Note: the PDK is modified. The flow below ran on ASAP7 with modified .lib files, in which the cells' delays, pin capacitances and power were randomly rescaled. The results are therefore not those of the original ASAP7. The other PDK files (.lef, .gds, wire RC) are unchanged.

## src/rtl/dvfs_pkg.sv

```systemverilog
// Shared types and the P-state operating-point table for the DVFS governor.
package dvfs_pkg;

   localparam int          NUM_PS    = 4;
   localparam logic [9:0]  MILLI_MAX = 10'd1000;

   typedef logic [1:0] pstate_t;

   typedef enum logic [2:0] {
      ST_ACCUM,
      ST_EVAL,
      ST_VUP,
      ST_FDN,
      ST_SETTLE
   } gov_state_t;

   // Handshake sub-phases inside VUP/FDN.
   typedef enum logic [1:0] {
      PH_ISSUE,
      PH_WAIT,
      PH_FREQ
   } hs_phase_t;

   function automatic logic [15:0] ps_freq_mhz(input pstate_t p);
      case (p)
         2'd0:    ps_freq_mhz = 16'd200;
         2'd1:    ps_freq_mhz = 16'd400;
         2'd2:    ps_freq_mhz = 16'd600;
         default: ps_freq_mhz = 16'd800;
      endcase
   endfunction

   function automatic logic [15:0] ps_volt_mv(input pstate_t p);
      case (p)
         2'd0:    ps_volt_mv = 16'd650;
         2'd1:    ps_volt_mv = 16'd700;
         2'd2:    ps_volt_mv = 16'd800;
         default: ps_volt_mv = 16'd900;
      endcase
   endfunction

endpackage

```

## src/rtl/dvfs_pstate_governor_if.sv

```systemverilog
// Regulator request/acknowledge channel between the governor and the vreg.
interface dvfs_pstate_governor_if;
   logic        vreg_req;
   logic [15:0] vreg_target_mv;
   logic        vreg_ack;

   modport master (output vreg_req, output vreg_target_mv, input vreg_ack);
   modport slave  (input vreg_req, input vreg_target_mv, output vreg_ack);
endinterface

```

## src/rtl/util_window_avg.sv

```systemverilog
// Clamps the utilization sample, accumulates it over a 2^WIN_LOG2 window and
// produces the window average together with a one-cycle done strobe.
module util_window_avg
   import dvfs_pkg::*;
#(
   parameter int WIN_LOG2 = 10
) (
   input  logic       clk,
   input  logic       reset_n,
   input  logic       en_i,
   input  logic       clr_i,
   input  logic [9:0] util_i,
   output logic       done_o,
   output logic [9:0] avg_o
);
   localparam int AW = 10 + WIN_LOG2;

   logic [AW-1:0]       acc_q, acc_d, sum;
   logic [WIN_LOG2-1:0] cnt_q, cnt_d;
   logic [9:0]          u_clamped;

   // Final sample of a window is folded into the average in the same cycle.
   always_comb begin
      u_clamped = (util_i > MILLI_MAX) ? MILLI_MAX : util_i;
      sum       = acc_q + AW'(u_clamped);
      done_o    = en_i && (cnt_q == '1);
      avg_o     = sum[AW-1:WIN_LOG2];
      acc_d     = acc_q;
      cnt_d     = cnt_q;
      if (clr_i) begin
         acc_d = '0;
         cnt_d = '0;
      end else if (en_i) begin
         cnt_d = cnt_q + WIN_LOG2'(1);
         acc_d = done_o ? '0 : sum;
      end
   end

   // Accumulator and window counter registers.
   always_ff @(posedge clk) begin
      if (!reset_n) begin
         acc_q <= '0;
         cnt_q <= '0;
      end else begin
         acc_q <= acc_d;
         cnt_q <= cnt_d;
      end
   end

endmodule

```

## src/rtl/dvfs_pstate_governor.sv

```systemverilog
// Closed-loop DVFS governor: windowed utilization average against CSR
// thresholds, one-level P-state steps sequenced through the regulator.
// Optional build macro DVFS_STATS_EN adds transition counters and the
// last evaluated average.
//
// state    | meaning
// ---------+------------------------------------------------------------
// ACCUM    | accumulating utilization over the window
// EVAL     | one cycle: compare average against thresholds, pick target
// VUP      | raise voltage (handshake), then frequency and pstate
// FDN      | frequency already lowered, lower voltage (handshake)
// SETTLE   | hold-off before the next window starts
module dvfs_pstate_governor
   import dvfs_pkg::*;
#(
   parameter int NUM_PSTATES   = 4,
   parameter int WIN_LOG2      = 10,
   parameter int SETTLE_CYCLES = 256,
   parameter int VREG_TIMEOUT  = 1024
) (
   input  logic                          clk,
   input  logic                          reset_n,
   input  logic [9:0]                    util_milli,
   input  logic                          util_override_en,
   input  logic [9:0]                    util_override_milli,
   input  logic [6:0]                    thresh_high_pct,
   input  logic [6:0]                    thresh_low_pct,
   dvfs_pstate_governor_if.master        vreg,
   output pstate_t                       pstate,
   output logic [15:0]                   cur_freq_mhz,
   output logic [15:0]                   cur_volt_mv,
   output logic                          pstate_change,
   output logic                          vreg_timeout_err
`ifdef DVFS_STATS_EN
   ,
   output logic [15:0]                   up_count,
   output logic [15:0]                   down_count,
   output logic [9:0]                    last_avg_milli
`endif
);
   localparam int TMAX = (VREG_TIMEOUT > SETTLE_CYCLES) ? VREG_TIMEOUT : SETTLE_CYCLES;
   localparam int TW   = $clog2(TMAX + 1);
   localparam logic [TW-1:0] TO_LOAD = TW'(VREG_TIMEOUT - 1);
   localparam logic [TW-1:0] ST_LOAD = TW'(SETTLE_CYCLES - 1);

   gov_state_t  state_q;
   hs_phase_t   phase_q;
   pstate_t     pstate_q, target_q;
   logic [9:0]  avg_q;
   logic [TW-1:0] timer_q;
   logic [15:0] freq_q, volt_q, vtgt_q;
   logic        req_q, chg_q, err_q;
`ifdef DVFS_STATS_EN
   logic [15:0] up_cnt_q, dn_cnt_q;
   logic [9:0]  last_avg_q;
`endif

   logic [9:0]  util_sel, win_avg;
   logic        win_done, win_en, win_clr;
   logic [10:0] th_hi_milli, th_lo_milli;
   logic        up_hit, dn_hit, can_up, can_dn;

   // Sample selection, threshold scaling and the EVAL decision terms.
   always_comb begin
      util_sel    = util_override_en ? util_override_milli : util_milli;
      win_en      = (state_q == ST_ACCUM);
      win_clr     = (state_q == ST_VUP) || (state_q == ST_FDN) || (state_q == ST_SETTLE);
      th_hi_milli = 11'(thresh_high_pct) * 11'd10;
      th_lo_milli = 11'(thresh_low_pct) * 11'd10;
      can_up      = (32'(pstate_q) < NUM_PSTATES - 1);
      can_dn      = (pstate_q != '0);
      up_hit      = ({1'b0, avg_q} > th_hi_milli);
      // An inverted threshold pair disables stepping down entirely.
      dn_hit      = ({1'b0, avg_q} < th_lo_milli) && (thresh_low_pct < thresh_high_pct);
   end

   util_window_avg #(.WIN_LOG2(WIN_LOG2)) u_win (
      .clk     (clk),
      .reset_n (reset_n),
      .en_i    (win_en),
      .clr_i   (win_clr),
      .util_i  (util_sel),
      .done_o  (win_done),
      .avg_o   (win_avg)
   );

   // Governor FSM with all outputs registered.
   always_ff @(posedge clk) begin
      if (!reset_n) begin
         state_q  <= ST_ACCUM;
         phase_q  <= PH_ISSUE;
         pstate_q <= '0;
         target_q <= '0;
         avg_q    <= '0;
         timer_q  <= '0;
         freq_q   <= 16'd200;
         volt_q   <= 16'd650;
         vtgt_q   <= 16'd650;
         req_q    <= 1'b0;
         chg_q    <= 1'b0;
         err_q    <= 1'b0;
`ifdef DVFS_STATS_EN
         up_cnt_q   <= '0;
         dn_cnt_q   <= '0;
         last_avg_q <= '0;
`endif
      end else begin
         chg_q <= 1'b0;
         unique case (state_q)
            ST_ACCUM: begin
               if (win_done) begin
                  avg_q   <= win_avg;
                  state_q <= ST_EVAL;
               end
            end
            ST_EVAL: begin
`ifdef DVFS_STATS_EN
               last_avg_q <= avg_q;
`endif
               phase_q <= PH_ISSUE;
               if (up_hit && can_up) begin
                  target_q <= pstate_t'(pstate_q + 2'd1);
                  state_q  <= ST_VUP;
               end else if (dn_hit && can_dn) begin
                  target_q <= pstate_t'(pstate_q - 2'd1);
                  freq_q   <= ps_freq_mhz(pstate_t'(pstate_q - 2'd1));
                  state_q  <= ST_FDN;
               end else begin
                  state_q <= ST_ACCUM;
               end
            end
            ST_VUP, ST_FDN: begin
               unique case (phase_q)
                  PH_ISSUE: begin
                     req_q   <= 1'b1;
                     vtgt_q  <= ps_volt_mv(target_q);
                     timer_q <= TO_LOAD;
                     phase_q <= PH_WAIT;
                  end
                  PH_WAIT: begin
                     if (vreg.vreg_ack) begin
                        req_q  <= 1'b0;
                        volt_q <= ps_volt_mv(target_q);
                        if (state_q == ST_VUP) begin
                           phase_q <= PH_FREQ;
                        end else begin
                           pstate_q <= target_q;
                           chg_q    <= 1'b1;
                           timer_q  <= ST_LOAD;
                           state_q  <= ST_SETTLE;
`ifdef DVFS_STATS_EN
                           if (dn_cnt_q != 16'hFFFF) dn_cnt_q <= dn_cnt_q + 16'd1;
`endif
                        end
                     end else if (timer_q == '0) begin
                        // Abort: pstate untouched, request target back to present voltage.
                        req_q   <= 1'b0;
                        err_q   <= 1'b1;
                        vtgt_q  <= volt_q;
                        timer_q <= ST_LOAD;
                        state_q <= ST_SETTLE;
                     end else begin
                        timer_q <= timer_q - TW'(1);
                     end
                  end
                  default: begin
                     freq_q   <= ps_freq_mhz(target_q);
                     pstate_q <= target_q;
                     chg_q    <= 1'b1;
                     timer_q  <= ST_LOAD;
                     state_q  <= ST_SETTLE;
`ifdef DVFS_STATS_EN
                     if (up_cnt_q != 16'hFFFF) up_cnt_q <= up_cnt_q + 16'd1;
`endif
                  end
               endcase
            end
            ST_SETTLE: begin
               if (timer_q == '0) state_q <= ST_ACCUM;
               else               timer_q <= timer_q - TW'(1);
            end
            default: state_q <= ST_ACCUM;
         endcase
      end
   end

   assign vreg.vreg_req       = req_q;
   assign vreg.vreg_target_mv = vtgt_q;
   assign pstate              = pstate_q;
   assign cur_freq_mhz        = freq_q;
   assign cur_volt_mv         = volt_q;
   assign pstate_change       = chg_q;
   assign vreg_timeout_err    = err_q;
`ifdef DVFS_STATS_EN
   assign up_count       = up_cnt_q;
   assign down_count     = dn_cnt_q;
   assign last_avg_milli = last_avg_q;
`endif

endmodule

```

## src/flat_wrapper.sv

```systemverilog
// flat-port wrapper written by rule: the top's interface ports become plain ports
module dvfs_pstate_governor_flat import dvfs_pkg::*;
#(
   parameter int NUM_PSTATES   = 4,
   parameter int WIN_LOG2      = 10,
   parameter int SETTLE_CYCLES = 256,
   parameter int VREG_TIMEOUT  = 1024
)
  (clk, reset_n, util_milli, util_override_en, util_override_milli, thresh_high_pct, thresh_low_pct, pstate, cur_freq_mhz, cur_volt_mv, pstate_change, vreg_timeout_err, vreg_vreg_req, vreg_vreg_target_mv, vreg_vreg_ack);
  dvfs_pstate_governor_if vreg_i ();
  input  logic clk;
  input  logic reset_n;
  input  logic [9:0] util_milli;
  input  logic util_override_en;
  input  logic [9:0] util_override_milli;
  input  logic [6:0] thresh_high_pct;
  input  logic [6:0] thresh_low_pct;
  output pstate_t pstate;
  output logic [15:0] cur_freq_mhz;
  output logic [15:0] cur_volt_mv;
  output logic pstate_change;
  output logic vreg_timeout_err;
  output wire logic [$bits(vreg_i.vreg_req)-1:0] vreg_vreg_req;
  output wire logic [$bits(vreg_i.vreg_target_mv)-1:0] vreg_vreg_target_mv;
  input wire logic [$bits(vreg_i.vreg_ack)-1:0] vreg_vreg_ack;
  assign vreg_vreg_req = vreg_i.vreg_req;
  assign vreg_vreg_target_mv = vreg_i.vreg_target_mv;
  assign vreg_i.vreg_ack = vreg_vreg_ack;
  dvfs_pstate_governor #(.NUM_PSTATES(NUM_PSTATES), .WIN_LOG2(WIN_LOG2), .SETTLE_CYCLES(SETTLE_CYCLES), .VREG_TIMEOUT(VREG_TIMEOUT)) u_core (.clk(clk), .reset_n(reset_n), .util_milli(util_milli), .util_override_en(util_override_en), .util_override_milli(util_override_milli), .thresh_high_pct(thresh_high_pct), .thresh_low_pct(thresh_low_pct), .vreg(vreg_i), .pstate(pstate), .cur_freq_mhz(cur_freq_mhz), .cur_volt_mv(cur_volt_mv), .pstate_change(pstate_change), .vreg_timeout_err(vreg_timeout_err));
endmodule
```

## config.mk

```make
export PLATFORM = asap7
export DESIGN_NAME = dvfs_pstate_governor_flat
export DESIGN_NICKNAME = d
export VERILOG_FILES = /design/src/rtl/dvfs_pkg.sv /design/src/rtl/dvfs_pstate_governor_if.sv /design/src/rtl/util_window_avg.sv /design/src/rtl/dvfs_pstate_governor.sv /design/src/flat_wrapper.sv
export SDC_FILE = /design/constraint.sdc
export NUM_CORES = 1
export LEC_CHECK = 0
export BC_NLDM_LIB_FILES = /design/modified/asap7sc7p5t_AO_RVT_FF_nldm_211120.lib /design/modified/asap7sc7p5t_INVBUF_RVT_FF_nldm_220122.lib /design/modified/asap7sc7p5t_OA_RVT_FF_nldm_211120.lib /design/modified/asap7sc7p5t_SIMPLE_RVT_FF_nldm_211120.lib /design/modified/asap7sc7p5t_SEQ_RVT_FF_nldm_220123.lib
export BUFFER_PORTS_ARGS = -buffer_cell BUFx2_ASAP7_75t_R
export CAP_MARGIN = 20
export CELL_PAD_IN_SITES_DETAIL_PLACEMENT = 1
export CELL_PAD_IN_SITES_GLOBAL_PLACEMENT = 2
export CORE_ASPECT_RATIO = 0.6
export CORE_MARGIN = 2
export CORE_UTILIZATION = 34
export CORNER = BC
export CTS_CLUSTER_DIAMETER = 30
export DETAILED_ROUTE_END_ITERATION = 6
export HOLD_SLACK_MARGIN = 10.0
export PLACE_DENSITY = 0.88
export RECOVER_POWER = 100
export SLEW_MARGIN = 10
export SYNTH_ARGS = -nofsm -noshare
export SYNTH_HDL_FRONTEND = slang
export SYNTH_SLANG_ARGS = --single-unit
```

## constraint.sdc

```tcl
# times in ps, capacitances in fF
create_clock -name clk -period 240 [get_ports clk]
set_input_delay 48 -clock clk [delete_from_list [all_inputs] [get_ports clk]]
set_output_delay 48 -clock clk [all_outputs]
set_load 1 [all_outputs]
```

## asap7_excerpts/config.mk

```make
# Excerpt of asap7/config.mk
# A value set with ?= is a default, which the design's own settings replace.
export DONT_USE_CELLS          = *x1p*_ASAP7* *xp*_ASAP7*
export DONT_USE_CELLS          += SDF* ICG*
export PLACE_DENSITY ?= 0.60
export MIN_ROUTING_LAYER       ?= M2
export MIN_CLK_ROUTING_LAYER   ?= M4
export MAX_ROUTING_LAYER       ?= M7
```

## asap7_excerpts/tech.lef

```lef
# Excerpt of asap7/lef/asap7_tech_1x_201209.lef
LAYER M2
  TYPE ROUTING ;
  DIRECTION HORIZONTAL ;
  WIDTH 0.018 ;
  PITCH 0.045 0.036 ;
END M2
LAYER M3
  TYPE ROUTING ;
  DIRECTION VERTICAL ;
  PITCH 0.036 ;
  WIDTH 0.018 ;
END M3
LAYER M4
  TYPE ROUTING ;
  DIRECTION HORIZONTAL ;
  PITCH 0.048 ;
  WIDTH 0.024 ;
END M4
LAYER M5
  TYPE ROUTING ;
  DIRECTION VERTICAL ;
  PITCH 0.048 ;
  WIDTH 0.024 ;
END M5
LAYER M6
  TYPE ROUTING ;
  DIRECTION HORIZONTAL ;
  PITCH 0.064 ;
  WIDTH 0.032 ;
END M6
LAYER M7
  TYPE ROUTING ;
  DIRECTION VERTICAL ;
  PITCH 0.064 ;
  WIDTH 0.032 ;
  TYPE ROUTING ;
  DIRECTION VERTICAL ;
END M7
# Excerpt of asap7/lef/asap7sc7p5t_28_R_1x_220121a.lef
SITE asap7sc7p5t
  CLASS CORE ;
  SIZE 0.054 BY 0.270 ;
END asap7sc7p5t
```

## asap7_excerpts/setRC.tcl

```tcl
# Excerpt of asap7/setRC.tcl
# Resistance in kohm and capacitance in fF, per um of wire. Final timing uses extracted values instead.
set_layer_rc -layer M2 -resistance 4.62311E-02 -capacitance 1.84542E-01
set_layer_rc -layer M3 -resistance 3.63251E-02 -capacitance 1.53955E-01
set_layer_rc -layer M4 -resistance 2.03083E-02 -capacitance 1.89434E-01
set_layer_rc -layer M5 -resistance 1.93005E-02 -capacitance 1.71593E-01
set_layer_rc -layer M6 -resistance 1.18619E-02 -capacitance 1.76146E-01
set_layer_rc -layer M7 -resistance 1.25311E-02 -capacitance 1.47030E-01
set_wire_rc -signal -resistance 3.23151E-02 -capacitance 1.73323E-01
set_wire_rc -clock -resistance 5.13971E-02 -capacitance 1.44549E-01
```

## asap7_excerpts/modified/cells.lib

```liberty
/* modified .lib (not the original values) */
/* An excerpt, not the whole library; the values are the modified ones that the flow read. Cells:
   for some kinds of gate, the type with the most total area after synthesis of the first run. Some
   cells of the worst setup path after synthesis of the first run are included. Some of that path's
   arcs have their delay table, with only the index points near the path's slews and loads. Of an
   arc's conditions, only those that set its delay on the path are kept. The other tables are
   samples, cut to their first index points. All files have the units and conditions of the first.
   Everything else is left out. */
/* /design/modified/asap7sc7p5t_AO_RVT_FF_nldm_211120.lib (modified) */
library (asap7sc7p5t_AO_RVT_FF_nldm_211120) {
  delay_model : table_lookup;
  capacitive_load_unit (1,ff);
  leakage_power_unit : "1pW";
  time_unit : "1ps";
  voltage_unit : "1V";
  nom_voltage : 0.77;
  lu_table_template (delay_template_7x7_x1) {
    variable_1 : input_net_transition;
    variable_2 : total_output_net_capacitance;
  }
  cell (AO21x1_ASAP7_75t_R) {
    area : 0.08748;
    leakage_power () {
      value : 114.001;
    }
    pin (Y) {
      direction : output;
      function : "(A1 * A2) + (B)";
      max_capacitance : 46.08;
    }
    pin (A1) {
      direction : input;
      capacitance : 0.452606;
    }
    pin (A2) {
      direction : input;
      capacitance : 0.462946;
    }
    pin (B) {
      direction : input;
      capacitance : 0.463158;
    }
  }
  cell (AO221x1_ASAP7_75t_R) {
    area : 0.1458;
    pin (Y) {
      direction : output;
      function : "(A1 * A2) + (B1 * B2) + (C)";
      max_capacitance : 46.08;
      timing () {
        related_pin : "C";
        timing_sense : positive_unate;
        timing_type : combinational;
        when : "(A1 * !A2 * B1 * !B2)";
        cell_fall (delay_template_7x7_x1) {
          index_1 ("5, 10, 20");
          index_2 ("0.72, 1.44, 2.88");
          values ( \
            "11.1186, 12.4784, 14.739", \
            "11.7146, 13.0794, 15.3387", \
            "12.914, 14.2749, 16.5378" \
          );
        }
      }
    }
    pin (A1) {
      direction : input;
      capacitance : 0.382811;
    }
    pin (A2) {
      direction : input;
      capacitance : 0.357855;
    }
    pin (B1) {
      direction : input;
      capacitance : 0.416418;
    }
    pin (B2) {
      direction : input;
      capacitance : 0.392438;
    }
    pin (C) {
      direction : input;
      capacitance : 0.390121;
    }
  }
}
/* /design/modified/asap7sc7p5t_INVBUF_RVT_FF_nldm_220122.lib (modified) */
library (asap7sc7p5t_INVBUF_RVT_FF_nldm_211120) {
  lu_table_template (delay_template_7x7_x1) {
    variable_1 : input_net_transition;
    variable_2 : total_output_net_capacitance;
  }
  power_lut_template (power_template_7x7_x1) {
    variable_1 : input_transition_time;
    variable_2 : total_output_net_capacitance;
  }
  cell (BUFx2_ASAP7_75t_R) {
    area : 0.0729;
    leakage_power () {
      value : 190.483;
    }
    pin (Y) {
      direction : output;
      function : "A";
      max_capacitance : 92.16;
      internal_power () {
        related_pin : "A";
        rise_power (power_template_7x7_x1) {
          index_1 ("5, 10");
          index_2 ("1.44, 2.88");
          values ( \
            "0.232066, 0.242657", \
            "0.22512, 0.234341" \
          );
        }
      }
    }
    pin (A) {
      direction : input;
      capacitance : 0.467404;
    }
  }
  cell (BUFx6f_ASAP7_75t_R) {
    area : 0.1458;
    pin (Y) {
      direction : output;
      function : "A";
      max_capacitance : 184.32;
      timing () {
        related_pin : "A";
        timing_sense : positive_unate;
        timing_type : combinational;
        cell_fall (delay_template_7x7_x1) {
          index_1 ("5, 10");
          index_2 ("2.88, 5.76, 11.52");
          values ( \
            "8.62995, 9.83682, 11.8649", \
            "9.89017, 11.0882, 13.1313" \
          );
        }
      }
    }
    pin (A) {
      direction : input;
      capacitance : 1.07986;
    }
  }
  cell (INVx1_ASAP7_75t_R) {
    area : 0.04374;
    leakage_power () {
      value : 84.476;
    }
    pin (Y) {
      direction : output;
      function : "!A";
      max_capacitance : 46.08;
      timing () {
        related_pin : "A";
        timing_sense : negative_unate;
        timing_type : combinational;
        cell_fall (delay_template_7x7_x1) {
          index_1 ("10, 20, 40, 80");
          index_2 ("1.44, 2.88");
          values ( \
            "4.60329, 6.59443", \
            "5.89292, 8.32816", \
            "7.54969, 10.8427", \
            "9.5845, 13.9322" \
          );
        }
      }
    }
    pin (A) {
      direction : input;
      capacitance : 0.683716;
    }
  }
}
/* /design/modified/asap7sc7p5t_OA_RVT_FF_nldm_211120.lib (modified) */
library (asap7sc7p5t_OA_RVT_FF_nldm_211120) {
  lu_table_template (delay_template_7x7_x1) {
    variable_1 : input_net_transition;
    variable_2 : total_output_net_capacitance;
  }
  power_lut_template (power_template_7x7_x1) {
    variable_1 : input_transition_time;
    variable_2 : total_output_net_capacitance;
  }
  cell (OA211x2_ASAP7_75t_R) {
    area : 0.11664;
    leakage_power () {
      value : 271.379;
    }
    pin (Y) {
      direction : output;
      function : "(A1 * B * C) + (A2 * B * C)";
      max_capacitance : 92.16;
      internal_power () {
        related_pin : "C";
        when : "(!A1 * A2 * B)";
        rise_power (power_template_7x7_x1) {
          index_1 ("5, 10");
          index_2 ("1.44, 2.88");
          values ( \
            "0.316851, 0.325134", \
            "0.313913, 0.321915" \
          );
        }
      }
    }
    pin (A1) {
      direction : input;
      capacitance : 0.373405;
    }
    pin (A2) {
      direction : input;
      capacitance : 0.393589;
    }
    pin (B) {
      direction : input;
      capacitance : 0.301542;
    }
    pin (C) {
      direction : input;
      capacitance : 0.30861;
    }
  }
  cell (OA31x2_ASAP7_75t_R) {
    area : 0.2187;
    pin (Y) {
      direction : output;
      function : "(A1 * B1) + (A2 * B1) + (A3 * B1)";
      max_capacitance : 92.16;
      timing () {
        related_pin : "A3";
        timing_sense : positive_unate;
        timing_type : combinational;
        cell_fall (delay_template_7x7_x1) {
          index_1 ("5, 10, 20");
          index_2 ("1.44, 2.88");
          values ( \
            "15.922, 18.3492", \
            "17.1235, 19.5463", \
            "19.7585, 22.1719" \
          );
        }
      }
    }
    pin (A1) {
      direction : input;
      capacitance : 0.674033;
    }
    pin (A2) {
      direction : input;
      capacitance : 0.677005;
    }
    pin (A3) {
      direction : input;
      capacitance : 0.799496;
    }
    pin (B1) {
      direction : input;
      capacitance : 0.383753;
    }
  }
}
/* /design/modified/asap7sc7p5t_SIMPLE_RVT_FF_nldm_211120.lib (modified) */
library (asap7sc7p5t_SIMPLE_RVT_FF_nldm_250407) {
  lu_table_template (delay_template_7x7) {
    variable_1 : input_net_transition;
    variable_2 : total_output_net_capacitance;
  }
  cell (AND2x2_ASAP7_75t_R) {
    area : 0.08748;
    cell_leakage_power : 227.56;
    leakage_power () {
      value : 227.56;
    }
    pin (Y) {
      direction : output;
      function : "(A * B)";
      max_capacitance : 92.16;
    }
    pin (A) {
      direction : input;
      capacitance : 0.503319;
    }
    pin (B) {
      direction : input;
      capacitance : 0.51354;
    }
  }
  cell (AND3x1_ASAP7_75t_R) {
    area : 0.08748;
    pin (Y) {
      direction : output;
      function : "(A * B * C)";
      max_capacitance : 46.08;
      timing () {
        related_pin : "C";
        timing_sense : positive_unate;
        timing_type : combinational;
        cell_fall (delay_template_7x7) {
          index_1 ("5, 10");
          index_2 ("0.72, 1.44, 2.88");
          values ( \
            "7.19555, 8.42631, 10.6506", \
            "8.2547, 9.48383, 11.7128" \
          );
        }
      }
    }
    pin (A) {
      direction : input;
      capacitance : 0.581457;
    }
    pin (B) {
      direction : input;
      capacitance : 0.545078;
    }
    pin (C) {
      direction : input;
      capacitance : 0.574421;
    }
  }
  cell (MAJx2_ASAP7_75t_R) {
    area : 0.13122;
    cell_leakage_power : 168.126;
    leakage_power () {
      value : 168.126;
    }
    pin (Y) {
      direction : output;
      function : "(A * B) + (A * C) + (B * C)";
      max_capacitance : 92.16;
      timing () {
        related_pin : "C";
        timing_sense : positive_unate;
        timing_type : combinational;
        when : "(!A * B)";
        cell_fall (delay_template_7x7) {
          index_1 ("5, 10, 20");
          index_2 ("1.44, 2.88, 5.76");
          values ( \
            "18.6996, 21.1428, 25.1712", \
            "19.9994, 22.4405, 26.4743", \
            "22.3441, 24.78, 28.816" \
          );
        }
      }
    }
    pin (A) {
      direction : input;
      capacitance : 0.613883;
    }
    pin (B) {
      direction : input;
      capacitance : 1.16315;
    }
    pin (C) {
      direction : input;
      capacitance : 1.00167;
    }
  }
  cell (NAND2x1_ASAP7_75t_R) {
    area : 0.08748;
    cell_leakage_power : 182.557;
    leakage_power () {
      value : 182.557;
    }
    pin (Y) {
      direction : output;
      function : "(!A) + (!B)";
      max_capacitance : 46.08;
      timing () {
        related_pin : "A";
        timing_sense : negative_unate;
        timing_type : combinational;
        cell_rise (delay_template_7x7) {
          index_1 ("5, 10");
          index_2 ("0.72, 1.44");
          values ( \
            "6.82435, 8.58634", \
            "8.2667, 10.0392" \
          );
        }
      }
    }
    pin (A) {
      direction : input;
      capacitance : 0.809235;
    }
    pin (B) {
      direction : input;
      capacitance : 0.810412;
    }
  }
  cell (NOR2x1_ASAP7_75t_R) {
    area : 0.08748;
    cell_leakage_power : 88.5347;
    leakage_power () {
      value : 88.5347;
    }
    pin (Y) {
      direction : output;
      function : "(!A * !B)";
      max_capacitance : 46.08;
      timing () {
        related_pin : "A";
        timing_sense : negative_unate;
        timing_type : combinational;
        cell_rise (delay_template_7x7) {
          index_1 ("5, 10, 20");
          index_2 ("0.72, 1.44, 2.88");
          values ( \
            "5.56019, 7.10824, 10.136", \
            "6.55892, 8.15638, 11.1993", \
            "7.8456, 9.75021, 13.1314" \
          );
        }
      }
    }
    pin (A) {
      direction : input;
      capacitance : 1.10033;
    }
    pin (B) {
      direction : input;
      capacitance : 1.11523;
    }
  }
  cell (OR3x1_ASAP7_75t_R) {
    area : 0.08748;
    cell_leakage_power : 123.043;
    leakage_power () {
      value : 123.043;
    }
    pin (Y) {
      direction : output;
      function : "(A) + (B) + (C)";
      max_capacitance : 46.08;
      timing () {
        related_pin : "A";
        timing_sense : positive_unate;
        timing_type : combinational;
        cell_rise (delay_template_7x7) {
          index_1 ("5, 10, 20");
          index_2 ("0.72, 1.44, 2.88");
          values ( \
            "6.49059, 7.84297, 10.3778", \
            "7.40493, 8.75901, 11.2987", \
            "8.65384, 10.0274, 12.6019" \
          );
        }
      }
    }
    pin (A) {
      direction : input;
      capacitance : 0.464123;
    }
    pin (B) {
      direction : input;
      capacitance : 0.435363;
    }
    pin (C) {
      direction : input;
      capacitance : 0.45885;
    }
  }
  cell (TIEHIx1_ASAP7_75t_R) {
    area : 0.04374;
    cell_leakage_power : 2.02374;
    leakage_power () {
      value : 2.02374;
    }
    pin (H) {
      direction : output;
      function : "1";
    }
  }
  cell (XNOR2x2_ASAP7_75t_R) {
    area : 0.16038;
    cell_leakage_power : 404.436;
    leakage_power () {
      value : 404.436;
    }
    pin (Y) {
      direction : output;
      function : "(A * B) + (!A * !B)";
      max_capacitance : 92.16;
    }
    pin (A) {
      direction : input;
      capacitance : 0.757568;
    }
    pin (B) {
      direction : input;
      capacitance : 0.710038;
    }
  }
  cell (XOR2x1_ASAP7_75t_R) {
    area : 0.17496;
    pin (Y) {
      direction : output;
      function : "(A * !B) + (!A * B)";
      max_capacitance : 46.08;
      timing () {
        related_pin : "B";
        timing_sense : positive_unate;
        timing_type : combinational;
        when : "!A";
        cell_fall (delay_template_7x7) {
          index_1 ("5, 10");
          index_2 ("0.72, 1.44, 2.88");
          values ( \
            "10.0902, 11.0118, 12.5268", \
            "11.0095, 11.9217, 13.438" \
          );
        }
      }
    }
    pin (A) {
      direction : input;
      capacitance : 1.19032;
    }
    pin (B) {
      direction : input;
      capacitance : 1.18784;
    }
  }
}
/* /design/modified/asap7sc7p5t_SEQ_RVT_FF_nldm_220123.lib (modified) */
library (asap7sc7p5t_SEQ_RVT_FF_nldm_220123) {
  lu_table_template (delay_template_7x7) {
    variable_1 : input_net_transition;
    variable_2 : total_output_net_capacitance;
  }
  power_lut_template (passive_power_template_7x1) {
    variable_1 : input_transition_time;
  }
  cell (DFFHQNx1_ASAP7_75t_R) {
    area : 0.2916;
    leakage_power () {
      value : 384.28;
    }
    pin (QN) {
      direction : output;
      function : "IQN";
      max_capacitance : 46.08;
      timing () {
        related_pin : "CLK";
        timing_sense : non_unate;
        timing_type : rising_edge;
        cell_rise (delay_template_7x7) {
          index_1 ("5, 10");
          index_2 ("0.72, 1.44");
          values ( \
            "27.0039, 29.669", \
            "28.2622, 30.8954" \
          );
        }
      }
    }
    pin (CLK) {
      direction : input;
      capacitance : 0.50635;
      internal_power () {
        when : "(!D * !QN)";
        fall_power (passive_power_template_7x1) {
          index_1 ("5, 10, 20");
          values ( \
            "1.1752, 1.16571, 1.15727" \
          );
        }
      }
    }
    pin (D) {
      direction : input;
      capacitance : 0.602709;
    }
    ff (IQN,IQNN) {
      clocked_on : "CLK";
      next_state : "!D";
    }
  }
}
```

# results with the modified .lib
======== Yosys cells after proc, flatten, opt, wreduce, memory -nomap -nowiden ========
Index checks and enable logic that the tools add are counted.
word-level totals
  output and inout bits ................... 53
  word-level logic and storage cells ...... 130
  register bits ........................... 111
operators by class
  reduce and logical (&&, ||, !) cells .... 31
  add/subtract/negate cells ............... 5
  bitwise gates (word level) .............. 3
  $mul .................................... 2
  equality and inequality tests ........... 27
  $lt $le $gt $ge ......................... 5
  muxes and demuxes ....................... 43
operators with widths
  kind                     count
  $mux W16                 5
  $pmux W16 S2             2
  $pmux W10 S3             2
  $mux W11                 4
  $pmux W11 S2             2
  $pmux W9 S3              1
  $add A20 B10 Y20         1
  $mul A7 B3 Y10 const B   2
  $mux W10                 2
  $mux W20                 1
  $reduce_and A4 Y1        5
  $mux W3                  6
  $ne A2 B2 Y1 const B     8
  $mux W2                  7
  $pmux W2 S2              3
  $pmux W3 S4              1
  $gt A10 B11 Y1           1
  $logic_not A11 Y1        1
  $lt A10 B11 Y1           1
  $sub A11 B1 Y11 const B  1
  $add A10 B1 Y10 const B  1
  $eq A10 B10 Y1 const B   1
  $gt A10 B10 Y1 const B   1
  $reduce_bool A2 Y1       5
  27 further kinds         52

======== Longest topological paths before layout ========
Gate-level depths: netlist of the first run.
  depth in word-level cells ............... 7
  gate-level depth with buffers ........... 15
  depth with buffers taken out ............ 12

======== Hierarchy ========
Synthesis of the first run repeated with hierarchy kept, for this count alone.
unflattened totals
  cell total of the unflattened synthesis .. 820
  area total of the unflattened synthesis .. 94.464 um^2
by module, submodules not included
  module                area an instance (um^2)  cells an instance  sequential area each (um^2)  instances
  dvfs_pstate_governor  62.359                   554                15.455                       1
  util_window_avg       32.105                   266                8.748                        1

======== Least setup slack after synthesis of the first run ========
No wires, ideal clock.
  path type ............................... in2reg
  start point ............................. in thresh_low_pct[1]
  end point ............................... reg u_core.freq_q[8] (netlist: u_core.cur_freq_mhz[8])
  setup time .............................. 5.3 ps
  data arrival time ....................... 235.5 ps
  buffers on the path ..................... 2
  slack ................................... -0.8 ps
  cell stages on the path ................. 14
  cells stage by stage .................... BUFx6f XOR2x1 AND3x4 FAx1 INVx1 MAJx2 AO22x1 AO221x1 AND3x1 OA31x2 AO221x1 BUFx6f OA211x2 OA21x2
on the way
  longest elaborated chain between the ends .. 6
  elaborated cells on any way between the ends .. 7
ends and longest elaborated chain
  element                                 RTL line                     RTL
  from (decl)                             flat_wrapper.sv:17           input logic [6:0] thresh_low_pct;
  $mul A7 B3 Y10                          dvfs_pstate_governor.sv:69   th_lo_milli = 11'(thresh_low_pct) * 11'd10;
  $lt A10 B11 Y1                          dvfs_pstate_governor.sv:74   dn_hit = ({1'b0, avg_q} < th_lo_milli) && (thresh_low_pct < thresh_high_pct);
  $logic_and A1 B1 Y1 (*)                 dvfs_pstate_governor.sv:74
  $logic_and A1 B1 Y1 (*)                 dvfs_pstate_governor.sv:124  end else if (dn_hit && can_dn) begin
  $ne A2 B1 Y1 (no source line) (*)       --
  $reduce_and A4 Y1 (no source line) (*)  --
  to (signal assigned)                    dvfs_pstate_governor.sv:126  freq_q <= ps_freq_mhz(pstate_t'(pstate_q - 2'd1));
  to (signal assigned)                    dvfs_pstate_governor.sv:167  freq_q <= ps_freq_mhz(target_q);
  to (decl)                               dvfs_pstate_governor.sv:51   logic [15:0] freq_q, volt_q, vtgt_q;
Every way passes the cells marked *; elsewhere a longest branch is shown, timed or not.
A chain may end at the register's enable or synchronous reset.

======== Worst setup path after layout of the first run ========
  start point ............................. in thresh_low_pct[3]
  end point ............................... reg u_core.freq_q[5] (netlist: u_core.cur_freq_mhz[5])
Same word-level chain as after synthesis.

======== Cells and area after synthesis of the first run, for the excerpt's cell types ========
instances and area
  library cell      count  area (um^2)
  DFFHQNx1          83     24.203
  BUFx2             79     5.759
  OA211x2           42     4.899
  XNOR2x2           28     4.491
  AND2x2            50     4.374
  AO21x1            50     4.374
  OR3x1             49     4.287
  AND3x1            46     4.024
  INVx1             84     3.674
  NAND2x1           37     3.237
  NOR2x1            31     2.712
  AO221x1           8      1.166
  OA31x2            5      1.094
  MAJx2             8      1.050
  BUFx6f            4      0.583
  XOR2x1            1      0.175
  TIEHIx1           1      0.044
  other types (30)  226    27.906
  total             832    98.050

======== Slew, load and delay along the worst setup path after synthesis of the first run ========
No wires, ideal clock.
launch
  path type ............................... in2reg
  arrival at the input port ............... 48.0 ps
arc by arc
  library cell  arc        edge in and out  input transition (ps)  load capacitance (fF)  arc delay (ps)  arrival at the output (ps)
  BUFx6f        A to Y     fall to fall     0.0                    5.39                   8.4             56.4
  XOR2x1        B to Y     fall to fall     5.9                    1.83                   11.6            68.0
  AND3x4        C to Y     fall to fall     8.3                    2.64                   13.2            81.2
  FAx1          CI to CON  fall to rise     5.4                    2.27                   20.9            102.2
  INVx1         A to Y     rise to fall     39.3                   2.39                   9.6             111.8
  MAJx2         C to Y     fall to fall     11.9                   0.32                   18.5            130.4
  AO22x1        B1 to Y    fall to fall     5.8                    0.42                   9.1             139.4
  AO221x1       B1 to Y    fall to fall     3.6                    1.01                   10.4            149.8
  AND3x1        C to Y     fall to fall     5.4                    0.80                   7.4             157.3
  OA31x2        A3 to Y    fall to fall     4.3                    0.85                   14.8            172.0
  AO221x1       C to Y     fall to fall     7.8                    1.08                   12.1            184.2
  BUFx6f        A to Y     fall to fall     5.6                    7.21                   10.5            194.7
  OA211x2       B to Y     fall to fall     7.0                    1.27                   24.8            219.5
  OA21x2        A1 to Y    fall to fall     10.4                   0.60                   16.0            235.5
at the end point
  data arrival time ....................... 235.5 ps
  data required time ...................... 234.7 ps
  slack ................................... -0.8 ps

# results with the modified .lib
==> impl_metrics.csv, run 1 <==
group,metric,value,unit
outcome,outcome,"completed",
setup_path,crit_path_max_incr_delay,49,ps
clock_network,clock_latency,31,ps
cells_and_area,n_fill_cell,1717,
clock_network,holdBufCountCts,0,
sta,fin_ws,18.77,ps
placed_design,place_ws,-11.37,ps
yosys,async_flop_share,0,%
global_route,grt_max_degree,41,
yosys,synth_top_area_share,24.68,%
global_route,grt-ovfl-total,0,
power_and_ir_drop,vdd_drop_max,9128,µV
global_route,grt_usage,5.840,%
floorplan,rows,48,
sta,slew_headroom,76.08,%
worst_hold_path,hp-class,"reg -> reg",
power_and_ir_drop,internal-power,1.910,mW
clock_network,htree_levels,3,
power_and_ir_drop,p_leak,153.9,nW
detailed_routing,vias_per_cell,7.674,
setup_path,cp-start-kind,"input pin",
clock_network,cts_tree,"done",
worst_hold_path,min_from,"u_core.timer_q[10]$_SDFFE_PN0P_",
yosys,synth_area_per_cell,0.1178,µm²
yosys,ys_seq_elements,83,
detailed_routing,ant_nets,0,
setup_path,arrival,244,ps
sta,worst_slew_pin_slew,76.55,ps
power_and_ir_drop,finalPower,2.677,mW
setup_path,cp-end-kind,"register",
yosys,synth_top_area_cell,"DFFHQNx1",
yosys,yosys-top-cells-count,"INVx1, DFFHQNx1, BUFx2, AND2x2, AO21x1",
sta,fin_setup_tns,0,ps
setup_path,critPathLaunch,"thresh_low_pct[3]",
sta,rsz0062_at_grt,"no",
clock_network,numCtsBuffers,9,
detailed_routing,wl_per_cell,2.277,µm
setup_path,crit_type,"in -> reg",
cells_and_area,layout-drive-gt1-share,37.53,%
detailed_routing,drc,0,
cells_and_area,nets,918,
setup_path,cp.required,263,ps
clock_network,postCtsSetupRepairBufs,0,
placed_design,portBuffers,63,
power_and_ir_drop,comb_power_share,41.3,%
sta,hold-worst-slack,25.79,ps
clock_network,clk_path_buf_depth,2,
setup_path,cp_max_fo,5,
run,cap_violations,0,
placed_design,routabilityCongestion,0.5602,
yosys,netlist_area,98.05,µm²
yosys,yosysUniqueCellTypes,47,
floorplan,start_util,34.59,%
setup_path,crit_chain,"BUFx2, XOR2x1, AND3x1, FAx1, NAND2x1, OA211x2, OR4x1, AO221x1, BUFx2, NAND2x1, OA211x2",
clock_network,clkTransAtPathRegs,10,ps
yosys,ys_warn_count,1,
cells_and_area,multiInputGateArea,63.31,µm²
yosys,ys_seq_area_share,24.68,%
sta,drv_slew,0,
sta,finClkSkew,2.791,ps
detailed_routing,drt_iter0_markers,216,
cells_and_area,antennaDiodeCount,0,
sta,setup-violations-final,0,
global_route,grt_pass1_vias,6769,
power_and_ir_drop,swShare,28.66,%
power_and_ir_drop,power_frac_seq,44.3,%
setup_path,cp_slowest_cell,"FAx1",
floorplan,io_pins,91,
floorplan,die_x,25.92,µm
cells_and_area,area_delta_synth_final,6.632,%
placed_design,dp_hpwl,1750,µm
yosys,yosysMostFrequentCell,"INVx1",
setup_path,regToRegStartpoint,"u_core.timer_q[0]$_SDFFE_PN0P_",
yosys,synth_flop_cell,"DFFHQNx1",
detailed_routing,wl,2227,µm
detailed_routing,vias,7505,
sta,fmax,4.520,GHz
clock_network,cts_resized,0,
detailed_routing,dr.pass1.iters,4,
yosys,synth_area_leaders,"DFFHQNx1, BUFx2, OA211x2",
power_and_ir_drop,power_frac_clock,14.4,%
power_and_ir_drop,p_per_area,25600,nW/µm²
floorplan,coreArea,283.4,µm²
sta,fin_crit,221.2,ps
floorplan,die_area,444.7,µm²
floorplan,die_y,17.15,µm
global_route,grt_pass1_wl,3483,µm
power_and_ir_drop,switchingPower,0.7672,mW
sta,hold_viol,0,
yosys,synthCells,832,
clock_network,root_buffer,"BUFx8",
clock_network,cts.sinks,83,
sta,timing.final.crit_share,92.18,%
cells_and_area,seq_area,24.20,µm²
[routing by layer]
layer	wire (µm)	vias up	global-route usage, %
M7	0	-	0
M6	0	0	0
M5	59	0	1.128
M4	150	81	1.842
M3	951	305	10.17
M2	1066	4162	15.30
M1	-	2957	-
[layout by cell type (no fill, tap or decap), types with 9 or more instances in the layout]
cell type / instances
AND3x1: 47
AOI21x1: 35
AND2x2: 51
DFFHQNx1: 83
XOR2x2: 9
OAI21x1: 22
AO21x1: 50
OR3x1: 49
TIELOx1: 25
BUFx3: 23
XNOR2x2: 28
OR2x2: 20
INVx1: 84
OA211x2: 42
NOR2x1: 31
OR4x1: 13
AND4x1: 17
BUFx2: 72
NAND2x1: 37
OA21x2: 39
BUFx8: 9
[flip-flops by register name, summed over array words and instances, names as in the netlist]
register / flops
u_core.pstate: 2
u_core.vreg.vreg_target_mv: 7
u_core.u_win.acc_q: 20
u_core.vreg_timeout_err: 1
u_core.phase_q: 2
u_core.pstate_change: 1
u_core.cur_volt_mv: 7
u_core.state_q: 3
u_core.u_win.cnt_q: 10
u_core.vreg.vreg_req: 1
u_core.cur_freq_mhz: 6
u_core.avg_q: 10
u_core.target_q: 2
u_core.timer_q: 11
[final cells by class]
cell class	count	area share, %
flip-flops and latches	83	23.15
multi-input cells	577	60.55
repair buffers	95	6.945
clock buffers	10	1.604
tie cells	27	1.130
clock inverters	5	0.3486
well taps	96	2.677
inverters	85	3.598
[metrics by stage]
stage	area, µm²	cells	utilization, %
floorplan	99.14	857	-
global placement	102.8	963	36.28
detailed placement	102.8	963	36.28
CTS	104.9	978	37.00
global route	104.6	978	36.89
finish	104.6	978	36.89
[worst max-delay path: cells and delay by family]
family,cells,cell delay [ps]
AO/OA/AOI/OAI,3,60
XOR/XNOR,1,10
AND/OR/NAND/NOR,4,51
buffers and inverters,2,24
adder cells (fa/ha/maj),1,49
[power groups by stage]
stage / Sequential, mW / Combinational, mW / Clock [mW]
2_1_floorplan: 1.18 / 1.02 / 0
3_3_place_gp: 1.21 / 1.10 / 0
3_5_place_dp: 1.21 / 1.11 / 0
4_1_cts: 1.19 / 1.11 / 0.389
5_1_grt: 1.19 / 1.16 / 0.403
6_report: 1.19 / 1.11 / 0.385
[worst paths after layout]
path / cells after the start / slack [ps] / end
max reg2reg: 9 / 35 / u_core.state_q[0]$_SDFFE_PN0P_
min reg2reg: 1 / 26 / u_core.timer_q[10]$_SDFFE_PN0P_
max: 11 / 19 / u_core.cur_freq_mhz[5]$_SDFFE_PN0P_
min: 1 / 26 / u_core.timer_q[10]$_SDFFE_PN0P_
[cells by family after synthesis]
group | share of synthesized area (%)
and+or+nand+nor | 27.36
AOI/OAI and AO/OA | 29.67
buffers and inverters | 10.48
DFF | 24.68
xor gates and xnor gates | 6.230
adders and majority gates | 1.487
other | 0.08922
No activity file was read; power rests on OpenSTA's default activity.
==> inputs of run 2 (changes only) <==
- RECOVER_POWER: 100 -> 50
# results with the modified .lib
==> impl_metrics.csv, run 2 (synthesized netlist as in run 1, its figures left out) <==
group,metric,value,unit
outcome,outcome,"completed",
sta,hold_viol,0,
cells_and_area,reg_top3,"u_core.u_win.acc_q x20, u_core.timer_q x11",
placed_design,dp_hpwl,1750,µm
detailed_routing,ant_nets,0,
clock_network,cts.sinks,83,
setup_path,regToRegStartpoint,"u_core.timer_q[0]$_SDFFE_PN0P_",
detailed_routing,dr_wl_m4,150,µm
floorplan,rows,48,
sta,rsz0062_at_grt,"no",
sta,setup-violations-final,0,
worst_hold_path,min_from,"u_core.timer_q[10]$_SDFFE_PN0P_",
cells_and_area,final_area,104.8,µm²
clock_network,postCtsSetupRepairBufs,0,
setup_path,crit_type,"in -> reg",
sta,finClkSkew,2.904,ps
detailed_routing,wl_m3,951,µm
sta,fmax,4.604,GHz
cells_and_area,largest_reg_flops,20,
clock_network,cts_resized,0,
clock_network,numCtsBuffers,9,
setup_path,cp.required,266,ps
worst_hold_path,hp-class,"reg -> reg",
sta,fin_crit,217.2,ps
clock_network,root_buffer,"BUFx8",
sta,fin_setup_tns,0,ps
detailed_routing,drc,0,
setup_path,critPathLaunch,"thresh_low_pct[3]",
floorplan,start_util,34.59,%
sta,drv_slew,0,
global_route,grt_busiest_layer,"M2",
setup_path,cp_max_fo,4,
clock_network,clk_path_buf_depth,2,
detailed_routing,dr.pass1.iters,4,
detailed_routing,wl_per_cell,2.276,µm
placed_design,place_inst,963,
placed_design,routabilityCongestion,0.5602,
clock_network,clock_latency,31,ps
clock_network,clkTransAtPathRegs,10,ps
power_and_ir_drop,p_per_area,25570,nW/µm²
cells_and_area,final_core_util,36.97,%
global_route,grt_pass1_vias,6769,
setup_path,critical_path.top_delay_family,"compound AO/OA/AOI/OAI gates",
placed_design,placed_cell_area,102.8,µm²
clock_network,cts_tree,"done",
setup_path,crit_chain,"BUFx2, XOR2x1, AND3x4, FAx1, NAND2x1, OA211x2, OR4x1, AO221x1, OA211x2, OA21x2",
floorplan,die_area,444.7,µm²
cells_and_area,layout_common_cells,"INVx1, DFFHQNx1, BUFx2",
global_route,m4_usage,1.842,%
clock_network,holdBufCountCts,0,
setup_path,cpMostUsedCell,"OA211x2",
global_route,grt_max_degree,41,
detailed_routing,wl_m2,1064,µm
clock_network,htree_levels,3,
sta,slew_headroom,76.33,%
power_and_ir_drop,vdd_drop_max,9113,µV
global_route,grt_pass1_wl,3483,µm
run,cap_violations,0,
detailed_routing,drt_iter0_markers,244,
detailed_routing,wl,2226,µm
cells_and_area,layout-drive-gt1-share,37.64,%
global_route,use_m2,15.30,%
setup_path,cp-end-kind,"register",
setup_path,cp-start-kind,"input pin",
detailed_routing,vias_per_cell,7.668,
setup_path,critPathBufInv,1,
placed_design,portBuffers,63,
global_route,grt-ovfl-total,0,
floorplan,die_y,17.15,µm
sta,timing.final.crit_share,90.50,%
cells_and_area,final_common_cell,"INVx1",
setup_path,arrival,243,ps
floorplan,coreArea,283.4,µm²
floorplan,io_pins,91,
floorplan,die_x,25.92,µm
power_and_ir_drop,p_leak,154.7,nW
cells_and_area,nets,918,
cells_and_area,area_delta_synth_final,6.870,%
sta,worst_slew_pin_slew,75.74,ps
global_route,use_m3,10.17,%
detailed_routing,vias,7499,
cells_and_area,antennaDiodeCount,0,
setup_path,crit_path_max_incr_delay,46,ps
cells_and_area,finalNonFillerCells,978,
cells_and_area,largest-register,"u_core.u_win.acc_q",
global_route,grt_usage,5.840,%
setup_path,cp_slowest_cell,"FAx1",
sta,hold-worst-slack,25.78,ps
cells_and_area,n_fill_cell,1720,
-- run 2: cell count changes in the layout (fill, tap and decap cells not counted) --
cell	previous run	this run
AND3x1	47	46
AND2x2	51	50
BUFx3	23	27
BUFx2	72	68
AND3x4	0	1
AND2x4	0	1
-- run 2: cell type report --
class,instances,area (µm²),area share [%]
timing repair buffer,95,7.319,6.985
clock buffer,10,1.677,1.600
tie,27,1.181,1.127
sequential,83,24.20,23.10
tap,96,2.799,2.672
inverter,85,3.762,3.590
multi-input combinational,577,63.48,60.58
clock inverter,5,0.3645,0.3479
-- run 2: worst reg2reg max path, stage delays in order, from the launching register on --
cell	delay, ps
DFFHQNx1	41
AND4x1	24
AND4x1	21
AND5x1	24
OR3x1	14
NAND2x1	7
AND2x4	11
OR4x1	22
OR3x1	13
OA211x2	23
-- run 2: power by group --
part	switching, mW	internal [mW]
Clock	0.190	0.196
Combinational	0.484	0.624
Sequential	0.0951	1.09
-- run 2: path summary, 6_finish.rpt --
path                                                             to  slack (ps)  depth (start not counted)
worst max-delay path            u_core.cur_freq_mhz[8]$_SDFFE_PN0P_          23                         10
worst min-delay path                u_core.timer_q[10]$_SDFFE_PN0P_          26                          1
worst max register to register       u_core.state_q[0]$_SDFFE_PN0P_          38                          9
worst min register to register      u_core.timer_q[10]$_SDFFE_PN0P_          26                          1
-- run 2: metrics by stage --
stage               total power [mW]  worst slack [ps]
floorplan                      2.202           -0.6018
global placement               2.308            -7.415
detailed placement             2.322            -11.37
CTS                            2.688             24.80
global route                   2.757             17.69
finish                         2.679             22.80
-- run 2: routing by layer --
metal / vias up / part of all wire, %
M3: 331 / 43
M2: 4134 / 48
M1: 2957 / -
M4: 77 / 6.7
M7: - / 0
M6: 0 / 0
M5: 0 / 2.7
==> inputs of run 3 (changes only) <==
- BUFFER_PORTS_ARGS: -buffer_cell BUFx2_ASAP7_75t_R -> unset
- CORE_ASPECT_RATIO: 0.6 -> unset
- CORE_UTILIZATION: 34 -> 37
- DONT_BUFFER_PORTS: unset -> 1
- PLACE_DENSITY: 0.88 -> 0.89
# results with the modified .lib
==> impl_metrics.csv, run 3 (synthesized netlist as in run 1, its figures left out) <==
group,metric,value,unit
setup_path,reg2reg_setup_slack,34,ps
detailed_routing,drc,0,
placed_design,place_ws,4.247,ps
clock_network,cts_resized,0,
detailed_routing,routed.top_layer,"M5",
detailed_routing,wl_m2,856,µm
detailed_routing,wl,2012,µm
floorplan,io_pins,91,
detailed_routing,ant_nets,0,
cells_and_area,antennaDiodeCount,0,
setup_path,worst-r2r-cell-count,9,
setup_path,crit_type,"reg -> reg",
clock_network,holdBufCountCts,0,
clock_network,cts_tree,"done",
setup_path,worstReg2RegEnd,"u_core.state_q[0]$_SDFFE_PN0P_",
power_and_ir_drop,comb_power_share,40.9,%
sta,slew_headroom,78.43,%
sta,drv_slew,0,
cells_and_area,final_common_cell,"INVx1",
power_and_ir_drop,vdd_drop_max,8867,µV
sta,fmax,4.852,GHz
cells_and_area,nets,830,
sta,worst_slew_pin_slew,69.01,ps
power_and_ir_drop,internal-power,1.800,mW
clock_network,clk_path_buf_depth,2,
global_route,grt_pass1_wl,3207,µm
global_route,grt-ovfl-total,0,
floorplan,rows,59,
cells_and_area,layout-drive-gt1-share,30.82,%
floorplan,coreArea,258.1,µm²
power_and_ir_drop,power_frac_seq,46.2,%
cells_and_area,largest-register,"u_core.u_win.acc_q",
clock_network,htree_levels,3,
sta,timing.final.crit_share,85.88,%
sta,fin_ws,33.89,ps
placed_design,portBuffers,0,
detailed_routing,vias,6873,
cells_and_area,layout_common_cells,"INVx1, DFFHQNx1, AND2x2, AO21x1, OR3x1",
detailed_routing,dr.pass1.iters,3,
detailed_routing,wl_m3,932,µm
power_and_ir_drop,p_leak,142.1,nW
power_and_ir_drop,switchingPower,0.7414,mW
clock_network,postCtsSetupRepairBufs,0,
placed_design,placed_cell_area,96.68,µm²
power_and_ir_drop,power_frac_clock,13.0,%
outcome,outcome,"completed",
cells_and_area,area_delta_synth_final,0.6548,%
global_route,grt_usage,5.803,%
cells_and_area,reg_top3,"u_core.u_win.acc_q x20, u_core.timer_q x11",
detailed_routing,vias_per_cell,7.528,
setup_path,cp-end-kind,"register",
setup_path,arrival,240,ps
sta,hold_viol,0,
cells_and_area,final_core_util,38.24,%
clock_network,clock_latency,36,ps
run,cap_violations,0,
setup_path,cp.required,274,ps
floorplan,die_x,20.28,µm
detailed_routing,wl_per_cell,2.204,µm
setup_path,regToRegStartpoint,"u_core.timer_q[1]$_SDFFE_PN0P_",
sta,hold-worst-slack,14.16,ps
cells_and_area,final_area,98.69,µm²
floorplan,start_util,37.99,%
cells_and_area,largest_reg_flops,20,
clock_network,clkTransAtPathRegs,17,ps
cells_and_area,seq_area,24.20,µm²
floorplan,die_area,411.2,µm²
setup_path,cp_max_fo,13,
clock_network,numCtsBuffers,9,
placed_design,routabilityCongestion,0.5386,
global_route,grt_max_degree,55,
sta,setup-violations-final,0,
setup_path,cp-start-kind,"register",
cells_and_area,multiInputGateArea,63.48,µm²
clock_network,cts.sinks,83,
sta,rsz0062_at_grt,"no",
power_and_ir_drop,swShare,29.17,%
worst_hold_path,hp-class,"in -> reg",
detailed_routing,drt_iter0_markers,202,
power_and_ir_drop,p_per_area,25760,nW/µm²
clock_network,root_buffer,"BUFx4",
worst_hold_path,min_from,"reset_n",
floorplan,die_y,20.28,µm
detailed_routing,dr_wl_m4,163,µm
worst_hold_path,hold_path_end,"u_core.vreg.vreg_target_mv[3]$_SDFFE_PN1P_",
sta,finClkSkew,3.324,ps
placed_design,dp_hpwl,1553,µm
global_route,grt_pass1_vias,6516,
cells_and_area,n_fill_cell,1608,
worst_hold_path,holdPathStages,1,
sta,fin_crit,206.1,ps
## run 3: metrics by stage
stage | cells | TNS, ps | power, mW
4_1_cts | 913 | 0 | 2.558
6_report | 913 | 0 | 2.542
5_1_grt | 913 | 0 | 2.627
3_3_place_gp | 897 | 0 | 2.242
2_1_floorplan | 857 | -0.6018 | 2.202
3_5_place_dp | 897 | 0 | 2.251
## run 3: area by class of cell
cell class	instances	share of cell area (%)
timing repair buffer	7	0.6057
clock buffer	10	1.078
multi-input combinational	577	64.32
tie	27	1.197
clock inverter	6	0.9750
sequential	83	24.52
tap	118	3.486
inverter	85	3.811
## run 3: critical path, stage by stage, from the launching register on
cell and delay, ps:
DFFHQNx1 38, AND4x1 22, AND4x1 20, AND5x1 23
NOR2x1 8, AO21x1 18, AND2x4 15, OR4x1 21
OR3x1 13, OA211x2 23
## run 3: layer usage
layer	up-vias	track usage, %
M1	2782	-
M2	3765	13.34
M3	271	11.23
M4	55	2.258
M5	0	1.436
M6	0	0
M7	-	0
## run 3: power by group through the flow
| stage | clock network (mW) | logic (mW) | registers (mW) |
|---|---|---|---|
| after floorplan | 0 | 1.02 | 1.18 |
| after global placement | 0 | 1.04 | 1.21 |
| after detailed placement | 0 | 1.04 | 1.21 |
| after CTS | 0.334 | 1.05 | 1.18 |
| after global routing | 0.351 | 1.09 | 1.18 |
| final | 0.330 | 1.04 | 1.17 |
## run 3: how the worst max path moves through the flow
stage / start / cells past startpoint / slack [ps] / end
2_1_floorplan: thresh_low_pct[1] / 14 / -0.6 / u_core.cur_freq_mhz[8]$_SDFFE_PN0P_
3_3_place_gp: thresh_low_pct[3] / 10 / 7 / u_core.cur_freq_mhz[5]$_SDFFE_PN0P_
3_5_place_dp: thresh_low_pct[3] / 10 / 4 / u_core.cur_freq_mhz[5]$_SDFFE_PN0P_
4_1_cts: u_core.timer_q[1]$_SDFFE_PN0P_ / 9 / 36 / u_core.state_q[0]$_SDFFE_PN0P_
5_1_grt: u_core.timer_q[1]$_SDFFE_PN0P_ / 9 / 28 / u_core.state_q[0]$_SDFFE_PN0P_
6_report: u_core.timer_q[1]$_SDFFE_PN0P_ / 9 / 34 / u_core.state_q[0]$_SDFFE_PN0P_
